===== config.mk =====
export PLATFORM = ihp-sg13g2
export DESIGN_NAME = outport_fifo
export DESIGN_NICKNAME = d
export VERILOG_FILES = /design/src/rtl/outport_fifo.sv
export SDC_FILE = /design/constraint.sdc
export NUM_CORES = 1
export LEC_CHECK = 0
export ABC_AREA = 1
export ABC_CLOCK_PERIOD_IN_PS = 3450
export BUFFER_PORTS_ARGS = -buffer_cell sg13g2_buf_4
export CELL_PAD_IN_SITES_DETAIL_PLACEMENT = 0
export CELL_PAD_IN_SITES_GLOBAL_PLACEMENT = 1
export CORE_MARGIN = 20
export CORE_UTILIZATION = 45
export CTS_BUF_LIST = sg13g2_buf_4
export DETAILED_ROUTE_END_ITERATION = 8
export HOLD_SLACK_MARGIN = 0.08
export PLACE_DENSITY = 0.88
export SYNTH_ARGS = -nofsm -noshare
export SYNTH_HDL_FRONTEND = slang
export SYNTH_SLANG_ARGS = --single-unit
export TNS_END_PERCENT = 1

===== constraint.sdc =====
create_clock -name clk -period 3.45 [get_ports clk]
set_clock_uncertainty 0.2 [all_clocks]
set_input_delay 0.69 -clock clk [delete_from_list [all_inputs] [get_ports clk]]
set_output_delay 0.69 -clock clk [all_outputs]
set_load 0.01 [all_outputs]

===== src/rtl/outport_fifo.sv =====
`default_nettype none
// ============================================================================
//  Module   : outport_fifo
//  Purpose  : Per-port output channel of the router, downstream of the
//             crossbar. Buffers granted flits in a small circular FIFO and
//             drives them onto the inter-router link under valid/ready flow
//             control. Reports rdy/lck status back to the crossbar arbiter;
//             lck holds the port for a packet from its HEAD to its TAIL.
//  Ports    :
//    clk        router clock
//    rst_n      asynchronous active-low reset
//    in_valid   flit from crossbar valid this cycle
//    in_type    flit type: 00 BODY, 01 HEAD, 10 TAIL, 11 HEADTAIL
//    in_flit    flit payload from crossbar
//    rdy_o      FIFO can accept a flit this cycle (count != DEPTH)
//    lck_o      port owned by a packet in progress
//    out_valid  flit at FIFO head valid toward downstream link
//    out_type   type of flit at FIFO head
//    out_flit   payload of flit at FIFO head
//    out_ready  downstream input channel can accept
//    count_o    current occupancy
//    err_o      sticky protocol-error flag
//  Revision : 1.0  initial release
// ============================================================================
module outport_fifo #(
    parameter  int DATA_W = 32,
    parameter  int DEPTH  = 4,
    localparam int CNT_W  = $clog2(DEPTH) + 1
) (
    input  logic              clk,
    input  logic              rst_n,
    input  logic              in_valid,
    input  logic [1:0]        in_type,
    input  logic [DATA_W-1:0] in_flit,
    output logic              rdy_o,
    output logic              lck_o,
    output logic              out_valid,
    output logic [1:0]        out_type,
    output logic [DATA_W-1:0] out_flit,
    input  logic              out_ready,
    output logic [CNT_W-1:0]  count_o,
    output logic              err_o
);

    localparam int             PTR_W     = $clog2(DEPTH);
    localparam logic [CNT_W-1:0] FULL_CNT = CNT_W'(DEPTH);

    localparam logic [1:0] TYPE_BODY     = 2'b00;
    localparam logic [1:0] TYPE_HEAD     = 2'b01;
    localparam logic [1:0] TYPE_TAIL     = 2'b10;
    localparam logic [1:0] TYPE_HEADTAIL = 2'b11;

    typedef enum logic [0:0] {
        ST_IDLE   = 1'b0,
        ST_LOCKED = 1'b1
    } lock_state_t;

    // ------------------------------------------------------------------
    // State
    // ------------------------------------------------------------------
    logic [DATA_W-1:0] mem_flit_q [DEPTH];
    logic [1:0]        mem_type_q [DEPTH];

    logic [PTR_W-1:0]  wr_ptr_q, wr_ptr_d;
    logic [PTR_W-1:0]  rd_ptr_q, rd_ptr_d;
    logic [CNT_W-1:0]  count_q,  count_d;
    lock_state_t       state_q,  state_d;
    logic              err_q,    err_d;

    logic              push;
    logic              pop;
    logic              full;
    logic              empty;
    logic              type_err;

    // ------------------------------------------------------------------
    // Status derived from registers only, so there is no combinational
    // path from the crossbar side to the link side. A pop while full does
    // not open the FIFO for a push in the same cycle.
    // ------------------------------------------------------------------
    assign full      = (count_q == FULL_CNT);
    assign empty     = (count_q == '0);

    assign rdy_o     = !full;
    assign out_valid = !empty;
    assign out_flit  = mem_flit_q[rd_ptr_q];
    assign out_type  = mem_type_q[rd_ptr_q];
    assign count_o   = count_q;
    assign lck_o     = (state_q == ST_LOCKED);
    assign err_o     = err_q;

    assign push = in_valid & rdy_o;
    assign pop  = out_valid & out_ready;

    // ------------------------------------------------------------------
    // Storage: not reset; the head is only meaningful while out_valid.
    // ------------------------------------------------------------------
    always_ff @(posedge clk) begin
        if (push) begin
            mem_flit_q[wr_ptr_q] <= in_flit;
            mem_type_q[wr_ptr_q] <= in_type;
        end
    end

    // ------------------------------------------------------------------
    // Pointers and occupancy. DEPTH is a power of two, so natural
    // overflow of the pointer width gives the DEPTH-1 -> 0 wrap.
    // ------------------------------------------------------------------
    always_comb begin
        wr_ptr_d = wr_ptr_q;
        rd_ptr_d = rd_ptr_q;
        count_d  = count_q;

        if (push) begin
            wr_ptr_d = wr_ptr_q + PTR_W'(1);
        end
        if (pop) begin
            rd_ptr_d = rd_ptr_q + PTR_W'(1);
        end

        case ({push, pop})
            2'b10:   count_d = count_q + CNT_W'(1);
            2'b01:   count_d = count_q - CNT_W'(1);
            default: count_d = count_q;
        endcase
    end

    // ------------------------------------------------------------------
    // Packet lock FSM, advanced only by accepted flits. Out-of-order
    // types are flagged but the flit is still stored and forwarded.
    // ------------------------------------------------------------------
    always_comb begin
        state_d  = state_q;
        type_err = 1'b0;

        if (push) begin
            case (state_q)
                ST_IDLE: begin
                    case (in_type)
                        TYPE_HEAD:     state_d  = ST_LOCKED;
                        TYPE_HEADTAIL: state_d  = ST_IDLE;
                        default:       type_err = 1'b1;
                    endcase
                end
                ST_LOCKED: begin
                    case (in_type)
                        TYPE_BODY:     state_d  = ST_LOCKED;
                        TYPE_TAIL:     state_d  = ST_IDLE;
                        default:       type_err = 1'b1;
                    endcase
                end
                default: state_d = ST_IDLE;
            endcase
        end
    end

    // Sticky error: a flit offered while full is dropped, or a type
    // sequence violation was accepted.
    always_comb begin
        err_d = err_q;
        if ((in_valid && full) || type_err) begin
            err_d = 1'b1;
        end
    end

    // ------------------------------------------------------------------
    // Registers
    // ------------------------------------------------------------------
    always_ff @(posedge clk or negedge rst_n) begin
        if (!rst_n) begin
            wr_ptr_q <= '0;
            rd_ptr_q <= '0;
            count_q  <= '0;
            state_q  <= ST_IDLE;
            err_q    <= 1'b0;
        end else begin
            wr_ptr_q <= wr_ptr_d;
            rd_ptr_q <= rd_ptr_d;
            count_q  <= count_d;
            state_q  <= state_d;
            err_q    <= err_d;
        end
    end

endmodule
`default_nettype wire


After elaboration in Yosys (flattened, before gate mapping) --
Memories as Yosys holds them, arrays and structs flattened. Cells that the tools add are included.
Storage, ports and cells: RAM bits 136, input bits 38, word-level logic and storage cells 39, register bits 9, output and inout port bits 41, memories kept 2
Memories:
- mem_flit_q | words 4, width 32, rd ports 1, clocked after memory_dff 0, write ports 1, RTL line 61 | logic [DATA_W-1:0] mem_flit_q [DEPTH];
- mem_type_q | words 4, width 2, rd ports 1, clocked after memory_dff 0, write ports 1, RTL line 62 | logic [1:0] mem_type_q [DEPTH];
Cells by class: reduce and logical (&&, ||, !) cells 9, add/subtract/negate cells 4, bitwise operators 3, equality and inequality tests 6, multiplexer cells 10
Operators with widths (number):
- 1-bit 2-to-1 mux | 7
- 2-bit == test (second input constant) | 3
- 3-bit one-hot mux with 2 select lines | 1
- 2-bit by 1-bit adder with 2-bit output (second input constant) | 2
- 2-bit by 1-bit == test with 1-bit output (second input constant) | 2
- 1-bit one-hot mux with 2 select lines | 2
- 2-bit OR reduction | 2
- 3-bit by 1-bit adder with 3-bit output (second input constant) | 1
- 3-bit == test (second input constant) | 1
- 3-bit zero test | 1
- 3-bit by 1-bit subtractor with 3-bit output (second input constant) | 1
- 1-bit bitwise AND | 2
- 1-bit zero test | 2
- 2-bit zero test | 1
- 2-bit nonzero test | 1
- 1-bit logical AND | 1
- 1-bit logical OR | 1
- 1-bit NOT | 1

Depth between registers and ports, before layout --
Gate-level depths: netlist of run 1.
word-level depth 6, depth in mapped cells 7, gate-level depth less buffers 7

Worst setup path after synthesis of run 1 --
OpenSTA, ideal clock, no wires.
path type reg2out, start register rd_ptr_q[0], end output out_flit[12], buffers on the path 3, arrival 715 ps, data required time 2560 ps, setup slack 1845 ps, cell stages (with the launch flop) 6, cell sequence dfrbpq_1 buf_2 buf_2 buf_1 a21oi_1 a22oi_1
On the way: longest elaborated chain between the ends 1
Ends and longest elaborated chain:
- start: declaration | RTL line 65 | logic [PTR_W-1:0] rd_ptr_q, rd_ptr_d;
- start signal: assignment | RTL line 178 | rd_ptr_q <= rd_ptr_d;
- memory read 4 x 32 bit
- end: declaration | RTL line 39 | output logic [DATA_W-1:0] out_flit,
No other way between the ends.

Final worst setup path of run 1 --
start register rd_ptr_q[0], end output out_flit[7]
The elaborated chain is that of the path after synthesis.

==> results of run 1 <==
==> registers in the layout (all words and copies together), names as in the netlist <==
signal / flops
mem_type_q: 8
mem_flit_q: 128
wr_ptr_q: 2
rd_ptr_q: 2
count_o: 3
err_o: 1
lck_o: 1
==> worst max-delay path, cell delays in order, from the launching register on <==
cell      delay, ps
dfrbpq_1        220
inv_2            90
buf_1           190
buf_1           220
buf_1           200
nand2_1          70
a22oi_1         110
buf_4           120
==> cells by family after synthesis <==
kind of cell | Yosys count
simple gates | 228
xor+xnor | 5
other cells | 1
mux | 1
flops | 145
compound gates | 244
buf+inv | 98
==> metrics by stage <==
stage	worst slack [ps]	hold WS [ps]
after floorplan	1850	67.2
after global placement	1330	76.9
after detailed placement	1270	81.1
after CTS	909	92.1
after global routing	786	101
final	952	88.9
==> layout make-up <==
| cell class | count | area (um^2) | share of cell area (%) |
|---|---|---|---|
| sequential | 145 | 7100 | 47.9 |
| clock buffer | 49 | 711 | 4.80 |
| timing repair buffer | 149 | 1650 | 11.1 |
| tie | 136 | 987 | 6.66 |
| clock inverter | 15 | 81.6 | 0.551 |
| inverter | 44 | 241 | 1.63 |
| multi-input combinational | 478 | 4060 | 27.4 |
==> power groups by stage <==
stage | Sequential [mW] | Clock, mW | Combinational [mW]
final | 3.60 | 0.972 | 1.91
after global routing | 3.66 | 1.07 | 2.17
after CTS | 3.60 | 0.988 | 1.94
after detailed placement | 3.63 | 0 | 1.93
after global placement | 3.62 | 0 | 1.89
after floorplan | 3.53 | 0 | 1.22
==> cell usage in the layout, fill, tap and decap left out, types with 3 or more instances in the layout <==
| cell type | count |
|---|---|
| a21oi_1 | 70 |
| nor2_1 | 3 |
| xnor2_1 | 5 |
| nand3_1 | 6 |
| buf_4 | 127 |
| nand2_1 | 214 |
| o21ai_1 | 138 |
| a22oi_1 | 34 |
| dfrbpq_1 | 145 |
| buf_1 | 70 |
| inv_1 | 58 |
| tiehi | 136 |
==> path summary, 6_finish.rpt <==
kind	startpoint	end	cells past startpoint
setup / recovery	rd_ptr_q[0]	out_flit[7]	7
hold / removal	err_o	err_o	1
setup reg to reg	count_o[1]	mem_flit_q[1][15]	6
hold reg to reg	err_o	err_o	1
max in group asynchronous	rst_n	count_o[2]	2
min in group asynchronous	rst_n	wr_ptr_q[0]	1
==> metal layers <==
metal,share of wire [%],vias up
Metal3,45,44
Metal4,0.65,0
Metal1,-,2956
Metal2,55,2368
Metal5,0,-
==> flow_summary.ini, run 1 <==
[detailed_routing]
drtIter0Drc = 215
wl_per_cell_um = 21.2
wl_metal3_um = 9630
dr.pass1.iters = 5
vias_per_cell = 5.28
vias = 5368
drt_wl_total_um = 21500
ant_nets = 0
metal2_length_um = 11700
wl_metal4_um = 139
drc = 0

[synth]
synth_ff_type = dfrbpq_1
synth_comb_area_leader = compound AO/OA/AOI/OAI gates
synthesis.area_mm2 = 0.0121
synth_top_area_share_pct = 58.9
postSynthAreaPerCell_um2 = 16.7
syn_inst = 722
synth_compound_area_share_pct = 18.9
synth_warnings = 1
synth.area.top_cells = dfrbpq_1 59%, nand2_1 13%, o21ai_1 10%, a21oi_1 5.3%, a22oi_1 3.1%
synth_common_cells = 214 x nand2_1, 145 x dfrbpq_1, 138 x o21ai_1, 70 x a21oi_1, 43 x inv_1
synth.most_common_cell = nand2_1
ys_seq_area_share_pct = 58.9
yosys.area.top_type = dfrbpq_1
yosys-mux-area-fraction_pct = 0.150
synthSimpleGateAreaFrac_pct = 13.9
synth.distinct_cells = 23
synth-xor-area-share_pct = 0.602
ys_ff_latch = 145

[hold_path]
hp-class = register to register

[clock_tree]
ctsLongestPathBuffers = 3
clk_latency_ps = 390
cts.reportedPaths.clkPinSlew_ps = 40
cts_buffers = 49
cts_setup_buffers = 0
root_buffer = buf_4
htreeDepth = 5
cts_resized = 0
tritoncts = built
cts.sinks = 145
cts_hold_buf = 0

[sta]
slew_violations = 0
setup_viol = 0
relSlewSlack_pct = 84.1
max_freq_ghz = 0.400
tightest_slew_ps = 400
hold_violations = 0
period_share_pct = 72.4
period_needed_ps = 2500
rsz0062_at_grt = no
tns_ps = 0
drv_fanout = 1

[power_and_ir_drop]
power_density_mw_per_mm2 = 437
switching_share_pct = 27.6
power.share.clock_pct = 15.0
fin_total_pwr_mw = 6.48
vdd_ir_drop_max_v = 0.00839
pwr-share-comb_pct = 29.5
p_leak_nw = 764
power.internal_mw = 4.69
p_switching_mw = 1.79
pwr-share-seq_pct = 55.5

[global_route]
grtUsagemetal2_pct = 17.3
antenna_found_initial = 0
grt_pass1_wl_um = 34800
grt_pass1_vias = 5633
grt_use_metal4_pct = 0
metal3_usage_pct = 11.6
grt-busiest-layer = Metal2
overflow = 0
grt_max_degree = 17
grt.total_usage_pct = 7.07

[placement]
portBuffers = 78
place_congestion = 0.504
dp.cells = 952
dpl_cell_area_mm2 = 0.0140
place_hpwl_um = 16400

[die]
die_w_um = 204
start_util_pct = 46.6
die_height_um = 204
dieArea_mm2 = 0.0415
nWellTaps = 0
fp.coreArea_mm2 = 0.0259
fp-row-count = 42
io_pins = 79

[worst_setup_path]
cp.arrival_ps = 1610
crit_path_end_kind = output port
cp.required_ps = 2560
path_max_fanout = 8
critPathKind = register to output port
startpoint_type = register
rrSetupSlack_ps = 1770

[finish]
num-fill-cells = 1449
drive_gt1_share_pct = 12.9
final_area_mm2 = 0.0148
fin_cells = 1016
synthToLayoutAreaGrowth_pct = 22.9
diodes = 0
final_nets = 1041
fin_util_pct = 57.2

[run_status]
failed_checks = max-fanout violations
status = complete, but fails checks

[job]
max_cap_viol_count = 0
No activity file was read; power rests on OpenSTA's default activity.
==> run 2: changes to the inputs <==
- ABC_CLOCK_PERIOD_IN_PS: 3450 -> 2100
- CORE_UTILIZATION: 45 -> 43
- clock period: 3.45 -> 2.1 ns (I/O delays scaled with it)
==> run 2 against run 1 <==
Compared with the run above:
- the flow still finishes with violations (max-fanout violations)
- global-route usage hardly changed
- via count up 2.0%
- register-to-register slack got worse by 1200 ps
- largest power group unchanged
==> flow_summary.ini, run 2 (synthesis gave the netlist of run 1 again) <==
[sta]
rsz0062_at_grt = yes
max_freq_ghz = 0.509
hold_ws_ps = 89.6
relSlewSlack_pct = 91.3
setup_viol = 0
tns_ps = 0
period_share_pct = 93.5
slew_violations = 0
drv_fanout = 1
period_needed_ps = 1960
hold_violations = 0
tightest_slew_ps = 218

[finish]
fin_cells = 1068
top_register = mem_flit_q
num-fill-cells = 1530
register_area_mm2 = 0.00711
drive_gt1_share_pct = 13.7
final_nets = 1093
diodes = 0
multi_input_area_mm2 = 0.00406
synthToLayoutAreaGrowth_pct = 29.1
final_area_mm2 = 0.0156
final_common_cell = nand2_1
largest_reg_flops = 128
layout_common_cells = 214 x nand2_1, 144 x dfrbpq_1, 138 x o21ai_1, 136 x tiehi, 127 x buf_4

[clock_tree]
cts.sinks = 145
cts.reportedPaths.clkPinSlew_ps = 40
cts_buffers = 49
ctsLongestPathBuffers = 3
tritoncts = built
cts_setup_buffers = 0
clk_latency_ps = 380
htreeDepth = 5
root_buffer = buf_4

[detailed_routing]
drtIter0Drc = 228
vias = 5477
drc = 0
vias_per_cell = 5.13
dr.pass1.iters = 4
ant_nets = 0
drt_wl_total_um = 22200
wl_per_cell_um = 20.8

[power_and_ir_drop]
power.share.clock_pct = 14.7
power.internal_mw = 7.80
power_density_mw_per_mm2 = 691
fin_total_pwr_mw = 10.8
p_switching_mw = 2.96
pwr-share-comb_pct = 30.2
p_leak_nw = 804
pwr-share-seq_pct = 55.1
vdd_ir_drop_max_v = 0.0135
switching_share_pct = 27.5

[global_route]
grt_pass1_wl_um = 35600
antenna_found_initial = 0
grt_pass1_vias = 5684
grt.total_usage_pct = 7.11
grt_max_degree = 17
overflow = 0

[worst_setup_path]
crit_path_cell_trace = inv_2, buf_2, buf_2, a21oi_1, a22oi_1, buf_4
r2r_start = count_o[1]
rr_worst_depth = 7
startpoint_type = register
cp.arrival_ps = 1340
crit_family = buffers and inverters
critPathKind = register to output port
rrSetupSlack_ps = 580
cpPeakStageDelay_ps = 240
cp.required_ps = 1480
crit_slowest_cell = dfrbpq_1
r2r-end = mem_flit_q[2][11]
path_max_fanout = 8
path_buf_inv = 4
crit_path_end_kind = output port
cp_common_cell = buf_2

[job]
max_cap_viol_count = 0

[hold_path]
min_path_cells = 2
min-delay-start = mem_flit_q[2][20]
hp-class = register to register
whs_endpoint = mem_flit_q[2][20]

[die]
fp-row-count = 43
nWellTaps = 0
fp.coreArea_mm2 = 0.0272
dieArea_mm2 = 0.0431
die_height_um = 208
die_w_um = 208
io_pins = 79
start_util_pct = 44.4

[placement]
dp.cells = 967
place_congestion = 0.508
dpl_cell_area_mm2 = 0.0142
portBuffers = 78
place_hpwl_um = 16900

[run_status]
failed_checks = max-fanout violations
status = complete, but fails checks
==> run 2: changes by cell type in the layout (fill, tap and decap cells not counted) <==
| cell | before | now |
|---|---|---|
| buf_1 | 70 | 72 |
| dlygate4sd3_1 | 0 | 37 |
| dfrbpq_1 | 145 | 144 |
| inv_1 | 58 | 57 |
| buf_2 | 1 | 14 |
| dfrbpq_2 | 0 | 1 |
| inv_2 | 1 | 2 |
==> run 2: how the worst max path moves through the flow <==
| stage | start | endpoint | slack (ps) | cells past startpoint |
|---|---|---|---|---|
| after floorplan | rd_ptr_q[0] | out_flit[12] | 770 | 5 |
| after global placement | in_valid | mem_flit_q[2][3] | 440 | 8 |
| after detailed placement | in_valid | mem_flit_q[0][17] | 400 | 7 |
| after CTS | rd_ptr_q[0] | out_flit[18] | 20 | 6 |
| after global routing | rd_ptr_q[1] | out_flit[22] | -3 | 6 |
| final | rd_ptr_q[1] | out_flit[22] | 140 | 6 |
==> run 2: layout make-up <==
class	count	share of cell area [%]
sequential	145	45.6
multi-input combinational	478	26.1
timing repair buffer	201	15.3
tie	136	6.34
clock buffer	49	4.57
inverter	44	1.56
clock inverter	15	0.524
==> run 2: metrics by stage <==
step / setup WS, ps / util, %
after detailed placement: 402 / 52.1
after floorplan: 765 / -
after global routing: -2.65 / 57.4
after CTS: 20.2 / 57.3
final: 135 / 57.4
after global placement: 437 / 52.1
==> run 2: power by group through the flow <==
| stage | clock (mW) | sequential, mW | combinational, mW |
|---|---|---|---|
| floorplan | 0 | 5.80 | 2.00 |
| global placement | 0 | 5.95 | 3.14 |
| CTS | 1.62 | 5.94 | 3.28 |
| global route | 1.75 | 6.02 | 3.68 |
| finish | 1.58 | 5.93 | 3.25 |
| detailed placement | 0 | 5.97 | 3.21 |
==> run 2: layer usage <==
metal / vias to the layer above / track usage [%] / routed length, um
Metal3: 59 / 10.9 / 9350
Metal5: - / 0 / 0
Metal4: 0 / 0 / 425
Metal2: 2338 / 18.3 / 12500
Metal1: 3080 / - / -
==> run 2: what timing repair did <==
| item | in CTS | in global routing |
|---|---|---|
| endpoints found under the setup margin | 1 | 30 |
| gates resized for setup | 1 | 10 |
| endpoints found under the hold margin | 123 | 0 |
| hold buffers | 37 | 0 |
==> run 2: worst min-delay path, delay by kind of cell, from the launching register on <==
| family | cells | cell delay [ps] |
|---|---|---|
| flip-flops | 1 | 180 |
| AND/OR/NAND/NOR | 1 | 40 |
| AO/OA/AOI/OAI | 1 | 40 |
==> run 3: changes to the inputs <==
- ABC_CLOCK_PERIOD_IN_PS: 2100 -> 2280
- CORE_UTILIZATION: 43 -> 45
- clock period: 2.1 -> 2.28 ns (I/O delays scaled with it)
==> run 3 against run 2 <==
Compared with the run above:
- the run still ends with max-fanout violations unresolved
- sequential cell count unchanged
- combinational power fell by 8.9%
- non-clock buffer count down 28
- wire length is 0.95% lower
- cell area shrank 2.7%
- sequential power fell by 7.9%
- critical path type unchanged
- largest cell class unchanged
==> flow_summary.ini, run 3 (synthesis gave the netlist of run 1 again) <==
[clock_tree]
cts_buffers = 49
ctsLongestPathBuffers = 3
tritoncts = built
htreeDepth = 5
root_buffer = buf_4
cts.reportedPaths.clkPinSlew_ps = 40
cts.sinks = 145
clk_latency_ps = 390

[die]
start_util_pct = 46.6
fp.coreArea_mm2 = 0.0259
fp-row-count = 42
die_height_um = 204
die_w_um = 204
nWellTaps = 0
dieArea_mm2 = 0.0415
io_pins = 79

[detailed_routing]
ant_nets = 0
vias_per_cell = 5.19
dr.pass1.iters = 4
wl_metal3_um = 9310
vias = 5395
wl_per_cell_um = 21.2
wl_metal4_um = 372
drc = 0
metal2_length_um = 12300
drt_wl_total_um = 22000
drtIter0Drc = 225

[finish]
top_register = mem_flit_q
final_common_cell = nand2_1
final_nets = 1065
largest_reg_flops = 128
drive_gt1_share_pct = 14.3
final_area_mm2 = 0.0151
num-fill-cells = 1434
layout_common_cells = 214 x nand2_1, 144 x dfrbpq_1, 138 x o21ai_1, 136 x tiehi, 132 x buf_4
synthToLayoutAreaGrowth_pct = 25.5
fin_cells = 1040
diodes = 0

[global_route]
grt_pass1_wl_um = 35300
grt.total_usage_pct = 7.18
grt_pass1_vias = 5633
grt_max_degree = 17
overflow = 0
antenna_found_initial = 0

[job]
max_cap_viol_count = 0

[power_and_ir_drop]
power_density_mw_per_mm2 = 653
pwr-share-comb_pct = 29.9
fin_total_pwr_mw = 9.89
p_leak_nw = 749
p_switching_mw = 2.72
vdd_ir_drop_max_v = 0.0198
power.internal_mw = 7.17
switching_share_pct = 27.5
power.share.clock_pct = 14.9
pwr-share-seq_pct = 55.2

[worst_setup_path]
path_buf_inv = 4
r2r-end = mem_flit_q[2][3]
rrSetupSlack_ps = 680
r2r_start = count_o[1]
crit_path_end_kind = output port
critPathKind = register to output port
cp.arrival_ps = 1430
startpoint_type = register
cp_common_cell = buf_1
crit_family = buffers and inverters
path_max_fanout = 8
crit_path_cell_trace = buf_2, buf_1, buf_1, a21oi_1, a22oi_1, buf_4
crit_slowest_cell = dfrbpq_1
cp.required_ps = 1620
cpPeakStageDelay_ps = 250
rr_worst_depth = 6

[sta]
setup_viol = 0
max_freq_ghz = 0.478
period_needed_ps = 2090
fin_ws_ps = 190
tns_ps = 0
slew_violations = 0
relSlewSlack_pct = 85.2
tightest_slew_ps = 370
hold_violations = 0
rsz0062_at_grt = no
drv_fanout = 1
period_share_pct = 91.7

[placement]
place_hpwl_um = 16600
place_congestion = 0.509
dpl_cell_area_mm2 = 0.0142
dp.cells = 967
pre_cts_ws_ps = 428
portBuffers = 78

[run_status]
status = complete, but fails checks
failed_checks = max-fanout violations

[hold_path]
min_path_cells = 2
hp-class = register to register
whs_endpoint = mem_flit_q[0][8]
min-delay-start = mem_flit_q[0][8]
==> run 3: through the flow <==
stage | hold WS, ps | utilization (%)
6_report | 90.1 | 58.5
3_5_place_dp | 81.0 | 54.8
3_3_place_gp | 77.1 | 54.8
2_1_floorplan | 67.2 | -
5_1_grt | 80.4 | 58.5
4_1_cts | 81.9 | 58.0
==> run 3: power by group through the flow <==
stage / clock [mW] / sequential, mW / combinational [mW]
after floorplan: 0 / 5.35 / 1.84
after global placement: 0 / 5.48 / 2.90
after detailed placement: 0 / 5.50 / 2.97
after CTS: 1.50 / 5.46 / 2.99
after global routing: 1.62 / 5.55 / 3.36
final: 1.47 / 5.46 / 2.96
==> run 3: worst max-delay path by stage <==
stage	start	endpoint	slack (ps)	cells past startpoint
floorplan	rd_ptr_q[0]	out_flit[12]	910	5
global placement	in_valid	mem_flit_q[2][21]	460	7
detailed placement	in_valid	mem_flit_q[2][18]	430	7
CTS	rd_ptr_q[0]	out_flit[21]	70	6
global route	rd_ptr_q[0]	out_flit[18]	30	5
finish	rd_ptr_q[0]	out_flit[1]	190	6
==> run 3: final cells by class <==
class | count | area [um^2] | area share, %
Clock buffer | 49 | 711 | 4.70
Tie cell | 136 | 987 | 6.52
Multi-Input combinational cell | 478 | 4060 | 26.8
Inverter | 44 | 243 | 1.61
Clock inverter | 15 | 81.6 | 0.539
Timing Repair Buffer | 173 | 1960 | 12.9
Sequential cell | 145 | 7110 | 46.9
==> run 3: per-layer routing <==
layer   vias to the layer above  GRT usage (%)  part of all wire (%)
Metal5                        -              0                  0.16
Metal4                        2          0.106                   1.7
Metal3                       70           11.5                    42
Metal2                     2311           17.9                    56
Metal1                     3012              -                     -
==> run 3: what timing repair did <==
item                                   CTS  global route
endpoints found under the hold margin    4            13
gates resized for setup                  0             5
setup buffers                            0             0
hold buffers                             2             7
setup endpoints to repair                0            14
==> run 3: worst min-delay path, stage by stage (launching register included) <==
cell	delay (ps)
dfrbpq_1	180
nand2_1	40
o21ai_1	40
